## src/rtl/decode_queue_pkg.sv

```systemverilog
// Shared CPU decode definitions: opcode constants, instruction format encoding
// and the per-entry decode metadata stored alongside each queued instruction.
package decode_queue_pkg;

    localparam int unsigned XLEN_DEFAULT = 32;

    localparam logic [6:0] OPC_R = 7'b0110011;
    localparam logic [6:0] OPC_I = 7'b0010011;
    localparam logic [6:0] OPC_S = 7'b0100011;
    localparam logic [6:0] OPC_U = 7'b0110111;

    typedef enum logic [1:0] {
        FMT_R = 2'd0,
        FMT_I = 2'd1,
        FMT_S = 2'd2,
        FMT_U = 2'd3
    } fmt_e;

    typedef struct packed {
        fmt_e fmt;
        logic illegal;
    } dec_meta_t;

endpackage

```

## src/rtl/decode_queue_if.sv

```systemverilog
// Fetch-side and issue-side handshake bundle of the decode queue.
interface decode_queue_if
    import decode_queue_pkg::*;
#(
    parameter int unsigned XLEN = XLEN_DEFAULT
) ();

    logic            in_valid;
    logic            in_ready;
    logic [XLEN-1:0] in_instr;
    logic [XLEN-1:0] in_pc;

    logic            out_valid;
    logic            out_ready;
    logic [XLEN-1:0] out_instr;
    logic [XLEN-1:0] out_pc;
    logic [XLEN-1:0] out_imm;
    logic [1:0]      out_fmt;
    logic            out_illegal;

    // The queue itself
    modport slave (
        input  in_valid, in_instr, in_pc, out_ready,
        output in_ready, out_valid, out_instr, out_pc, out_imm, out_fmt, out_illegal
    );

    // The surrounding fetch/issue environment
    modport master (
        output in_valid, in_instr, in_pc, out_ready,
        input  in_ready, out_valid, out_instr, out_pc, out_imm, out_fmt, out_illegal
    );

endinterface

```

## src/rtl/decode_queue_imm_decode.sv

```systemverilog
// Combinational immediate and format extraction for one raw instruction word.
module imm_decode
    import decode_queue_pkg::*;
#(
    parameter int unsigned XLEN = XLEN_DEFAULT
) (
    input  logic [XLEN-1:0] instr,
    output logic [XLEN-1:0] imm_c,
    output fmt_e            fmt_c,
    output logic            illegal_c
);

    // Unknown opcodes still decode to a zero R-type shape so the entry is well defined
    always_comb begin
        imm_c     = '0;
        fmt_c     = FMT_R;
        illegal_c = 1'b0;
        case (instr[6:0])
            OPC_R: ;
            OPC_I: begin
                fmt_c = FMT_I;
                imm_c = XLEN'($signed(instr[31:20]));
            end
            OPC_S: begin
                fmt_c = FMT_S;
                imm_c = XLEN'($signed({instr[31:25], instr[11:7]}));
            end
            OPC_U: begin
                fmt_c = FMT_U;
                imm_c = XLEN'($signed({instr[31:12], 12'b0}));
            end
            default: illegal_c = 1'b1;
        endcase
    end

endmodule

```

## src/rtl/decode_queue.sv

```systemverilog
// Circular instruction queue between fetch and rename; immediates are decoded
// on the way in so the head entry presents a fully extended operand.
module decode_queue
    import decode_queue_pkg::*;
#(
    parameter int unsigned DEPTH = 4,
    parameter int unsigned XLEN  = XLEN_DEFAULT
) (
    input  logic                   clk,
    input  logic                   rst,
    input  logic                   flush,
    decode_queue_if.slave          bus,
    output logic [$clog2(DEPTH):0] count
);

    localparam int unsigned PTR_W = $clog2(DEPTH);
    localparam int unsigned CNT_W = PTR_W + 1;

    logic [PTR_W-1:0] rd_ptr_q, rd_ptr_d;
    logic [PTR_W-1:0] wr_ptr_q, wr_ptr_d;
    logic [CNT_W-1:0] count_q, count_d;

    logic [XLEN-1:0] instr_q [DEPTH];
    logic [XLEN-1:0] instr_d [DEPTH];
    logic [XLEN-1:0] pc_q    [DEPTH];
    logic [XLEN-1:0] pc_d    [DEPTH];
    logic [XLEN-1:0] imm_q   [DEPTH];
    logic [XLEN-1:0] imm_d   [DEPTH];
    dec_meta_t       meta_q  [DEPTH];
    dec_meta_t       meta_d  [DEPTH];

    logic [XLEN-1:0] dec_imm;
    fmt_e            dec_fmt;
    logic            dec_illegal;
    logic            enq_c;
    logic            deq_c;

    imm_decode #(.XLEN(XLEN)) u_imm_decode (
        .instr     (bus.in_instr),
        .imm_c     (dec_imm),
        .fmt_c     (dec_fmt),
        .illegal_c (dec_illegal)
    );

    // Readiness depends only on occupancy, never on out_ready
    assign bus.in_ready  = (count_q != CNT_W'(DEPTH));
    assign bus.out_valid = (count_q != '0);

    // Flush squashes any handshake presented alongside it
    assign enq_c = bus.in_valid  && bus.in_ready  && !flush;
    assign deq_c = bus.out_valid && bus.out_ready && !flush;

    always_comb begin
        rd_ptr_d = rd_ptr_q;
        wr_ptr_d = wr_ptr_q;
        count_d  = count_q;
        instr_d  = instr_q;
        pc_d     = pc_q;
        imm_d    = imm_q;
        meta_d   = meta_q;

        if (flush) begin
            rd_ptr_d = '0;
            wr_ptr_d = '0;
            count_d  = '0;
        end else begin
            if (enq_c) begin
                instr_d[wr_ptr_q] = bus.in_instr;
                pc_d[wr_ptr_q]    = bus.in_pc;
                imm_d[wr_ptr_q]   = dec_imm;
                meta_d[wr_ptr_q]  = '{fmt: dec_fmt, illegal: dec_illegal};
                wr_ptr_d          = wr_ptr_q + PTR_W'(1);
            end
            if (deq_c) begin
                rd_ptr_d = rd_ptr_q + PTR_W'(1);
            end
            case ({enq_c, deq_c})
                2'b10:   count_d = count_q + CNT_W'(1);
                2'b01:   count_d = count_q - CNT_W'(1);
                default: count_d = count_q;
            endcase
        end
    end

    // Storage is zeroed on reset so the head view reads as all-zero afterwards
    always_ff @(posedge clk) begin
        if (rst) begin
            rd_ptr_q <= '0;
            wr_ptr_q <= '0;
            count_q  <= '0;
            for (int unsigned i = 0; i < DEPTH; i++) begin
                instr_q[i] <= '0;
                pc_q[i]    <= '0;
                imm_q[i]   <= '0;
                meta_q[i]  <= '{fmt: FMT_R, illegal: 1'b0};
            end
        end else begin
            rd_ptr_q <= rd_ptr_d;
            wr_ptr_q <= wr_ptr_d;
            count_q  <= count_d;
            instr_q  <= instr_d;
            pc_q     <= pc_d;
            imm_q    <= imm_d;
            meta_q   <= meta_d;
        end
    end

    assign bus.out_instr   = instr_q[rd_ptr_q];
    assign bus.out_pc      = pc_q[rd_ptr_q];
    assign bus.out_imm     = imm_q[rd_ptr_q];
    assign bus.out_fmt     = meta_q[rd_ptr_q].fmt;
    assign bus.out_illegal = meta_q[rd_ptr_q].illegal;
    assign count           = count_q;

endmodule

```

## src/flat_wrapper.sv

```systemverilog
// flat-port wrapper written by rule: the top's interface ports become plain ports
module decode_queue_flat import decode_queue_pkg::*;
#(
    parameter int unsigned DEPTH = 4,
    parameter int unsigned XLEN  = XLEN_DEFAULT
)
  (clk, rst, flush, count, bus_in_valid, bus_in_instr, bus_in_pc, bus_out_ready, bus_in_ready, bus_out_valid, bus_out_instr, bus_out_pc, bus_out_imm, bus_out_fmt, bus_out_illegal);
  decode_queue_if #(.XLEN(XLEN)) bus_i ();
  input  logic clk;
  input  logic rst;
  input  logic flush;
  output logic [$clog2(DEPTH):0] count;
  input wire logic [$bits(bus_i.in_valid)-1:0] bus_in_valid;
  input wire logic [$bits(bus_i.in_instr)-1:0] bus_in_instr;
  input wire logic [$bits(bus_i.in_pc)-1:0] bus_in_pc;
  input wire logic [$bits(bus_i.out_ready)-1:0] bus_out_ready;
  output wire logic [$bits(bus_i.in_ready)-1:0] bus_in_ready;
  output wire logic [$bits(bus_i.out_valid)-1:0] bus_out_valid;
  output wire logic [$bits(bus_i.out_instr)-1:0] bus_out_instr;
  output wire logic [$bits(bus_i.out_pc)-1:0] bus_out_pc;
  output wire logic [$bits(bus_i.out_imm)-1:0] bus_out_imm;
  output wire logic [$bits(bus_i.out_fmt)-1:0] bus_out_fmt;
  output wire logic [$bits(bus_i.out_illegal)-1:0] bus_out_illegal;
  assign bus_i.in_valid = bus_in_valid;
  assign bus_i.in_instr = bus_in_instr;
  assign bus_i.in_pc = bus_in_pc;
  assign bus_i.out_ready = bus_out_ready;
  assign bus_in_ready = bus_i.in_ready;
  assign bus_out_valid = bus_i.out_valid;
  assign bus_out_instr = bus_i.out_instr;
  assign bus_out_pc = bus_i.out_pc;
  assign bus_out_imm = bus_i.out_imm;
  assign bus_out_fmt = bus_i.out_fmt;
  assign bus_out_illegal = bus_i.out_illegal;
  decode_queue #(.DEPTH(DEPTH), .XLEN(XLEN)) u_core (.clk(clk), .rst(rst), .flush(flush), .bus(bus_i), .count(count));
endmodule
```

## config.mk

```make
export PLATFORM = asap7
export DESIGN_NAME = decode_queue_flat
export DESIGN_NICKNAME = d
export VERILOG_FILES = /design/src/rtl/decode_queue_pkg.sv /design/src/rtl/decode_queue_if.sv /design/src/rtl/decode_queue_imm_decode.sv /design/src/rtl/decode_queue.sv /design/src/flat_wrapper.sv
export SDC_FILE = /design/constraint.sdc
export NUM_CORES = 1
export LEC_CHECK = 0
export BUFFER_PORTS_ARGS = -buffer_cell BUFx2_ASAP7_75t_R
export CORE_MARGIN = 1.5
export CORE_UTILIZATION = 60
export CORNER = TC
export CTS_CLUSTER_SIZE = 16
export DETAILED_ROUTE_END_ITERATION = 6
export GPL_TIMING_DRIVEN = 0
export PLACE_DENSITY = 0.85
export SLEW_MARGIN = 20
export SYNTH_ARGS = -nofsm -noshare
export SYNTH_HDL_FRONTEND = slang
export SYNTH_SLANG_ARGS = --single-unit
```

## constraint.sdc

```tcl
# times in ps, capacitances in fF
create_clock -name clk -period 390 [get_ports clk]
set_clock_uncertainty 15 [all_clocks]
set_input_delay 19.5 -clock clk [delete_from_list [all_inputs] [get_ports clk]]
set_output_delay 19.5 -clock clk [all_outputs]
set_load 2 [all_outputs]
```

==> results of run 1 <==
repair_timing:
action	in CTS	in global routing
hold buffers	323	0
endpoints found under the hold margin	390	0
setup endpoints to repair	99	98
pin swaps	0	0
resized for setup	23	31
cells by family after synthesis:
logic type | Yosys count | share of synthesized area, %
AND/OR/NAND/NOR | 311 | 9.494
adder cells (fa/ha/maj) | 1 | 0.04495
XOR/XNOR | 4 | 0.2197
buffers and inverters | 594 | 12.62
AO/OA/AOI/OAI | 998 | 37.37
flip-flops | 403 | 40.25
stage by stage:
| step | cells | setup TNS (ps) | power (µW) | worst slack [ps] | hold slack (ps) |
|---|---|---|---|---|---|
| after global routing | 2990 | -0.007383 | 2547 | -0.007383 | 1.271 |
| after CTS | 2990 | -3.359 | 2499 | -1.411 | 0.1014 |
| after detailed placement | 2637 | 0 | 1573 | 38.92 | 44.76 |
| final | 2990 | 0 | 2513 | 4.391 | 1.532 |
| after global placement | 2637 | 0 | 1570 | 38.47 | 43.45 |
| after floorplan | 2311 | 0 | 1497 | 98.04 | 14.91 |
cell type report:
cell class,instances,area [µm²]
fill,2382,139.3
multi-input combinational,1314,137.6
sequential,403,117.5
timing repair buffer,487,35.50
buffer,238,22.28
inverter,356,15.64
clock buffer,29,8.865
tap,162,4.724
clock inverter,1,0.4082
state kept, by name (all words and copies together), names as in the netlist:
| name | count |
|---|---|
| u_core.count | 3 |
| u_core.wr_ptr_q | 2 |
| u_core.pc_q | 128 |
| u_core.imm_q | 128 |
| u_core.instr_q | 128 |
| u_core.meta_q | 12 |
| u_core.rd_ptr_q | 2 |
metal layers:
layer  routed length, µm  vias to the layer above
M1                     -                     9018
M2                  2550                    13250
M3                  4116                     2393
M4                  1270                      282
M5                   247                        8
M6                     6                        0
M7                     0                        -
worst min path at each step:
stage	startpoint	to	slack (ps)	cells past startpoint
after global placement	bus_in_valid	u_core.count[2]	43	3
after global routing	bus_in_instr[27]	u_core.imm_q[39]	1	5
after CTS	bus_in_instr[27]	u_core.imm_q[39]	0.1	5
after floorplan	bus_in_instr[31]	u_core.imm_q[43]	15	1
final	bus_in_instr[29]	u_core.imm_q[73]	2	5
after detailed placement	bus_in_valid	u_core.count[2]	45	3
where the power goes:
group	switching, µW	total (µW)	internal (µW)
registers	11.4	1270	1260
logic	161	316	155
clock network	437	922	485
critical path, cell delays in order (launching register included):
cell,delay (ps)
DFFHQNx1,58
BUFx3,37
BUFx3,42
NAND2x1,13
OA211x2,36
AO21x1,28
BUFx2,25
cells in the final DEF (no fill, tap or decap), drive strengths merged:
cell type	netlist	layout
NOR2	132	132
XNOR2	3	3
OA31	1	1
OR3	3	3
AND3	26	26
OA21	6	6
CKINVDC	0	1
NAND2	125	125
OAI21	5	5
OA211	385	385
DFFHQN	403	403
AOI21	1	1
AO21	490	490
AO221	1	1
OR2	8	8
MAJ	1	1
OR4	5	5
AOI221	76	76
AND2	7	7
NAND3	1	1
NOR3	3	3
BUF	238	754
OR5	1	1
AOI211	5	5
XOR2	1	1
INV	356	356
AO32	28	28
==> metrics, run 1 <==
run status completed; row count roughly 80; Die ar. ~630 µm²; layout cell share with drive strength beyond 1 about two fifths; clock buffer depth 3; Skew-Pair Late Insertion Delay roughly 100 ps; Core ar. a little under 500 µm²; first-pass GRT wire length 12210 µm; unique cell type count in the Yosys netlist 32; max-cap violation count 0; Slew HR 63.39%; Area contributors post-synth DFFHQNx1, OA211x2, AO21x1; post-placement cell area around 300 µm²; Antenna Nets Post-Route 0; Worst Path Class, Setup register to primary output; Hold Violations, Final 0; Critical Path RT ~360 ps; Worst Tran Pin Value ~120 ps; Top Usage Layer GRT M2; Synth Instances between 2000 and 2500; GRT Overall Usage 15.22%; M4 usage about 4%; Async SR Flop Fraction 0%; M2 GRT Util roughly 34%; post-DP HPWL between 5000 and 6000 µm; Setup crit end kind primary output; minimum clock period ~390 ps; Max Freq between 2000 and 3000 MHz; placer congestion estimate approximately 0.6; final slew viol count 0; DRT iter0 DRCs 643; Post-Route WL roughly 8000 µm; worst r2r src u_core.count[1]; startpoint types register; Global Route M3 Usage between 30% and 40%; Boundary Pins 173; Avg Cell Area, Syn about 0.13 µm²; Vias approximately 25000; Synth area leader DFFHQNx1; static leakage about 0.35 µW; crit path DAT about 350 ps; #FFs+latches synth slightly above 400; post-DR wirelength/cell 2.739 µm; Top FF cell, synth DFFHQNx1; top post-synthesis cells by count AO21x1, DFFHQNx1, OA211x2, INVx1, BUFx2; CTS sink cnt between 400 and 500; IO buf count 164; global route overflow 0; register clock-pin slew on the reported worst setup and hold paths approximately 15 ps; largest net degree at the start of global routing 17; Cell Area, Synth roughly 300 µm²; nets 2898; synthesized net count 2380; die height around 25 µm; CTS tree built; register area share after synthesis approximately two fifths; Final Cell Area 342.5 µm²; RR Endpoint u_core.pc_q[65]; Hold Crit Class input pin to register; crit path from u_core.rd_ptr_q[0]; Synth Warn # 1; root buf cell BUFx8; 1st-pass router iterations 6; most frequent cell after synthesis AO21x1; Reg2Reg Depth 6; diodes inserted 0; # DRC 0; final core occ between 70% and 80%; H-tree levels 1; Num CTS Buffers 29; R2R setup slack approximately 11 ps; Synth top area share roughly 40%; Initial Util around three fifths; area growth from synthesis to layout 17.33%; Die Width 25.06 µm; number of global-route vias before repair about 22000; Pwr per Cell Area roughly 7300 nW/µm²; fin crit share between 90% and 100%; Setup Fix Bufs, Post-CTS 0; VDD IR max approximately 5.8 mV; worst setup path end bus_out_imm[12]; final setup violating endpoints 0; crit path max fanout 10; post-DR vias/cell ~8.3
Power figures use the tool's default switching activity.
==> inputs of run 2 (changes only) <==
- ABC_AREA: not set -> 1
- CORE_UTILIZATION: 60 -> 45
- PLACE_DENSITY: 0.85 -> 0.69
==> metrics, run 2 <==
Async SR Flop Fraction 0% (unchanged); largest net degree at the start of global routing 17 (unchanged); max-cap violation count 0 (unchanged); diodes inserted 0 (unchanged); # placed instances 2705 (was 2637); Avg Cell Area, Syn 0.1279 µm² (was 0.1263 µm²); run status completed (unchanged); clock buffer depth 3 (unchanged); static leakage 0.3366 µW (was 0.3504 µW); Slew HR 65.11% (was 63.39%); IO buf count 170 (was 164); Synth Instances 2299 (was 2311); Initial Util 45.37% (was 60.59%); row count 94 (was 81); Endpoint, Worst Hold u_core.instr_q[97] (was u_core.imm_q[73]); most frequent cell after synthesis AO21x1 (unchanged); die height 28.57 µm (was 25.06 µm); Top FF cell, synth DFFHQNx1 (unchanged); Num CTS Buffers 29 (unchanged); Cell Area, Synth 294.1 µm² (was 291.9 µm²); 1st-pass router iterations 5 (was 6); Die ar. 816.0 µm² (was 627.9 µm²); non-filler instance count after layout 3069 (was 2990); commonest cells after routing, fill and taps aside AO21x1, BUFx2, DFFHQNx1 (was BUFx2, AO21x1, DFFHQNx1); root buf cell BUFx8 (unchanged); Synth area leader DFFHQNx1 (unchanged); simple-gate area share of the yosys netlist 16.25% (was 9.494%); Core ar. 648.3 µm² (was 481.8 µm²); Multi-input gate area 154.2 µm² (was 137.6 µm²); Fill cells 3299 (was 2382); Antenna Nets Post-Route 0 (unchanged); crit path max fanout 10 (unchanged); R2R setup slack 15 ps (was 11 ps); post-synthesis adder-cell area fraction 0% (was 0.04495%); Die Width 28.57 µm (was 25.06 µm); startpoint types register (unchanged); largest registers u_core.imm_q: 128 flops, u_core.instr_q: 128 flops, u_core.pc_q: 128 flops (unchanged); post-DR wirelength/cell 2.607 µm (was 2.739 µm); placer congestion estimate 0.5922 (was 0.6145); Skew-Pair Late Insertion Delay 105 ps (was 101 ps); area growth from synthesis to layout 18.12% (was 17.33%); Synth top area share 39.95% (was 40.25%); Setup crit end kind primary output (unchanged); hold_ws 2.076 ps (was 1.532 ps); complex-gate fraction of the synthesized area 36.17% (was 37.37%); Hold Crit Class input pin to register (unchanged); post-DP HPWL 5817 µm (was 5655 µm); Worst Tran Pin Value 111.6 ps (was 117.1 ps); Max Freq 2581 MHz (was 2593 MHz); # DRC 0 (unchanged); RR Endpoint u_core.imm_q[41] (was u_core.pc_q[65]); #FFs+latches synth 403 (unchanged); main combinational cell family by area after synthesis compound AO/OA/AOI/OAI gates (unchanged); register clock-pin slew on the reported worst setup and hold paths 15 ps (about the same); Post-Route WL 8002 µm (was 8190 µm); Worst Path Class, Setup register to primary output (unchanged); Reg2Reg Depth 8 (was 6); CTS tree built (unchanged); crit path DAT 353 ps (was 351 ps); CTS sink cnt 403 (unchanged); Vias 23200 (was 24950); Hold Violations, Final 0 (unchanged); unique cell type count in the Yosys netlist 24 (was 32); worst r2r src u_core.count[1] (unchanged); commonest non-fill, non-tap cell in the layout AO21x1 (was BUFx2); register area 117.5 µm² (unchanged); GRT Overall Usage 11.38% (was 15.22%); first-pass GRT wire length 11930 µm (was 12210 µm); VDD IR max 4.172 mV (was 5.823 mV); xor and xnor area share after synthesis 0% (was 0.2197%); DRT iter0 DRCs 377 (was 643); top post-synthesis cells by count AO21x1, DFFHQNx1, AOI21x1, BUFx2, INVx1 (was AO21x1, DFFHQNx1, OA211x2, INVx1, BUFx2); minimum clock period 387.4 ps (was 385.6 ps); Pwr per Cell Area 7359 nW/µm² (was 7336 nW/µm²); fin crit share 99.34% (was 98.87%); final setup violating endpoints 0 (unchanged); H-tree levels 1 (unchanged); number of global-route vias before repair 21450 (was 22280); Boundary Pins 173 (unchanged); post-DR vias/cell 7.558 (was 8.344); Critical Path RT 356 ps (about the same); Synth Warn # 1 (unchanged); final slew viol count 0 (unchanged); layout cell share with drive strength beyond 1 32.93% (was 41.37%); synthesized net count 2368 (was 2380); min-delay src bus_in_instr[1] (was bus_in_instr[29]); register area share after synthesis 39.95% (was 40.25%); global route overflow 0 (unchanged); nets 2901 (was 2898); Area contributors post-synth DFFHQNx1, AO21x1, AOI21x1 (was DFFHQNx1, OA211x2, AO21x1); RSZ-0062 raised after global routing true; hold depth 7 (was 5)
==> run 2: final cells by class <==
cell class | count | area share, %
repair buffers | 502 | 10.55
inverters | 151 | 1.947
flip-flops and latches | 403 | 33.83
clock buffers | 30 | 2.585
multi-input cells | 1546 | 44.40
plain buffers | 199 | 4.583
clock inverters | 2 | 0.1343
well taps | 236 | 1.981
==> run 2: power by group <==
| part | switching [µW] | internal (µW) |
|---|---|---|
| logic | 180 | 155 |
| registers | 17.7 | 1270 |
| clock network | 445 | 492 |
==> run 2: kinds of logic after synthesis <==
family | Yosys count
AOI/OAI and AO/OA | 1092
buffers and inverters | 350
DFF | 403
and+or+nand+nor | 454
==> run 2: what timing repair did <==
item / CTS / global route
hold endpoints to repair: 403 / 0
hold buffers: 329 / 0
setup buffers: 0 / 3
resized for setup: 10 / 7
gates cloned: 0 / 0
setup endpoints to repair: 99 / 64
pin swaps: 0 / 1
==> run 2: layer usage <==
| layer | wire [µm] | vias up | track usage, % |
|---|---|---|---|
| M2 | 2929 | 12760 | 26.23 |
| M7 | 0 | - | 0 |
| M5 | 209 | 2 | 1.975 |
| M3 | 4030 | 1499 | 24.35 |
| M4 | 830 | 194 | 2.420 |
| M1 | - | 8739 | - |
| M6 | 1 | 0 | 0 |
==> run 2: stage by stage <==
step                setup WS, ps  cell area (µm²)  total power, µW  utilization (%)  TNS (ps)
floorplan                  82.66            294.1             1533                -         0
global placement           16.21            313.4             1605            48.34         0
detailed placement         14.05            313.4             1608            48.34         0
CTS                        1.270            347.0             2559            53.53         0
global route              -3.495            347.4             2605            53.59    -21.25
finish                     2.589            347.4             2557            53.59         0
==> run 2: worst max-delay path, stage by stage (launching register included) <==
cell and delay [ps]:
DFFHQNx1 64, BUFx3 41, BUFx2 43, AO21x1 30, AO21x1 24, NAND2x1 17, BUFx2 25
==> run 2: worst max-delay path by stage <==
stage,from,to,slack (ps)
6_report,u_core.rd_ptr_q[1],bus_out_imm[26],3
5_1_grt,u_core.rd_ptr_q[1],bus_out_instr[6],-3
4_1_cts,u_core.rd_ptr_q[0],bus_out_fmt[0],1
3_5_place_dp,u_core.count[0],u_core.pc_q[111],14
3_3_place_gp,u_core.count[0],u_core.pc_q[107],16
2_1_floorplan,u_core.count[1],u_core.pc_q[50],83
==> inputs of run 3 (changes only) <==
- BUFFER_PORTS_ARGS: -buffer_cell BUFx2_ASAP7_75t_R -> not set
- DONT_BUFFER_PORTS: not set -> 1
- PLACE_DENSITY: 0.69 -> 0.66
==> metrics, run 3 (synthesis gave the netlist of run 2 again) <==
final slew viol count 0 (unchanged); DRT iter0 DRCs 314 (was 377); GRT Overall Usage 11.58% (was 11.38%); row count 94 (unchanged); Worst Path Class, Setup register to primary output (unchanged); Worst Tran Pin Value 114.3 ps (was 111.6 ps); die height 28.57 µm (unchanged); H-tree levels 1 (unchanged); Max Freq 2685 MHz (was 2581 MHz); IO buf count 0 (was 170); minimum clock period 372.4 ps (was 387.4 ps); Slew HR 64.29% (was 65.11%); Die Width 28.57 µm (unchanged); hold depth 6 (was 7); layout cell share with drive strength beyond 1 30.70% (was 32.93%); number of global-route vias before repair 20820 (was 21450); clock buffer depth 3 (unchanged); Reg2Reg Depth 7 (was 8); Critical Path RT 356 ps (about the same); CTS tree built (unchanged); pre-CTS setup slack 13.58 ps (was 14.05 ps); max-cap violation count 0 (unchanged); commonest non-fill, non-tap cell in the layout AO21x1 (unchanged); Skew-Pair Late Insertion Delay 100 ps (was 105 ps); static leakage 0.3238 µW (was 0.3366 µW); Post-Route WL 8112 µm (was 8002 µm); crit path DAT 338 ps (was 353 ps); startpoint types register (unchanged); first-pass GRT wire length 12050 µm (was 11930 µm); PnR Total Power 2534 µW (was 2557 µW); crit path max fanout 10 (unchanged); CTS sink cnt 403 (unchanged); Pwr per Cell Area 7441 nW/µm² (was 7359 nW/µm²); Hold Violations, Final 0 (unchanged); final setup violating endpoints 0 (unchanged); 1st-pass router iterations 4 (was 5); run status completed (unchanged); register clock-pin slew on the reported worst setup and hold paths 15 ps (about the same); largest registers u_core.imm_q: 128 flops, u_core.instr_q: 128 flops, u_core.pc_q: 128 flops (unchanged); final core occ 52.53% (was 53.59%); final worst setup slack 17.61 ps (was 2.589 ps); hold_ws 3.365 ps (was 2.076 ps); fin crit share 95.48% (was 99.34%); commonest cells after routing, fill and taps aside AO21x1, BUFx2, DFFHQNx1 (unchanged); Fill cells 3220 (was 3299); post-DR wirelength/cell 2.723 µm (was 2.607 µm); Hold Crit Class input pin to register (unchanged); nets 2812 (was 2901); area growth from synthesis to layout 15.77% (was 18.12%); Antenna Nets Post-Route 0 (unchanged); global route overflow 0 (unchanged); largest net degree at the start of global routing 17 (unchanged); Core ar. 648.3 µm² (unchanged); Boundary Pins 173 (unchanged); Setup crit end kind primary output (unchanged); post-DR vias/cell 7.650 (was 7.558); post-DP HPWL 5788 µm (was 5817 µm); Die ar. 816.0 µm² (unchanged); Num CTS Buffers 29 (unchanged); diodes inserted 0 (unchanged); Vias 22790 (was 23200); placer congestion estimate 0.5996 (was 0.5922); post-route setup TNS 0 ps (unchanged); R2R setup slack 19 ps (was 15 ps); Initial Util 45.37% (unchanged); RSZ-0062 raised after global routing false (was true); root buf cell BUFx8 (unchanged); VDD IR max 3.324 mV (was 4.172 mV); # DRC 0 (unchanged)
==> run 3: worst paths after layout <==
path,startpoint,to
max reg2reg,u_core.count[2],u_core.imm_q[73]
min,bus_in_instr[21],u_core.instr_q[85]
max,u_core.rd_ptr_q[1],bus_out_imm[29]
min reg2reg,u_core.pc_q[119],u_core.pc_q[119]
==> run 3: layout make-up <==
type	count	area, µm²	share of cell area, %
timing repair buffer	413	30.11	8.842
multi-input combinational	1546	154.2	45.28
buffer	199	15.79	4.637
clock inverter	1	0.3499	0.1028
tap	236	6.882	2.021
clock buffer	30	8.938	2.625
sequential	403	117.5	34.51
inverter	151	6.751	1.982
==> run 3: metal layers <==
layer / routed length [µm] / up-vias / track usage, % / share of wire [%]
M4: 878 / 200 / 3.442 / 11
M5: 252 / 2 / 2.429 / 3.1
M3: 4030 / 1457 / 24.24 / 50
M2: 2942 / 12570 / 26.07 / 36
M1: - / 8560 / - / -
M7: 0 / - / 0 / 0
M6: 9 / 0 / 0 / 0.11
==> run 3: metrics by stage <==
stage	instance area (µm²)	instances
detailed placement	301.0	2535
finish	340.5	2979
floorplan	294.1	2299
global placement	301.0	2535
CTS	340.4	2978
global route	340.5	2979
==> run 3: what timing repair did <==
| action | CTS | global route |
|---|---|---|
| endpoints found under the hold margin | 403 | 1 |
| setup buffers | 0 | 0 |
| setup endpoints to repair | 45 | 22 |
| resized for setup | 3 | 4 |
| hold buffers | 412 | 1 |
==> run 3: critical path, cell delays in order, from the launching register on <==
cell and delay [ps]:
DFFHQNx1 60, INVx2 26, BUFx4f 37, BUFx3 35
AO21x1 27, AO21x1 24, NAND2x1 23
==> run 3: power by group <==
part | switching, µW | leakage (µW) | internal [µW]
clock network | 441 | 0.0143 | 488
registers | 17.6 | 0.0888 | 1270
logic | 178 | 0.221 | 143
total | 637 | 0.324 | 1900
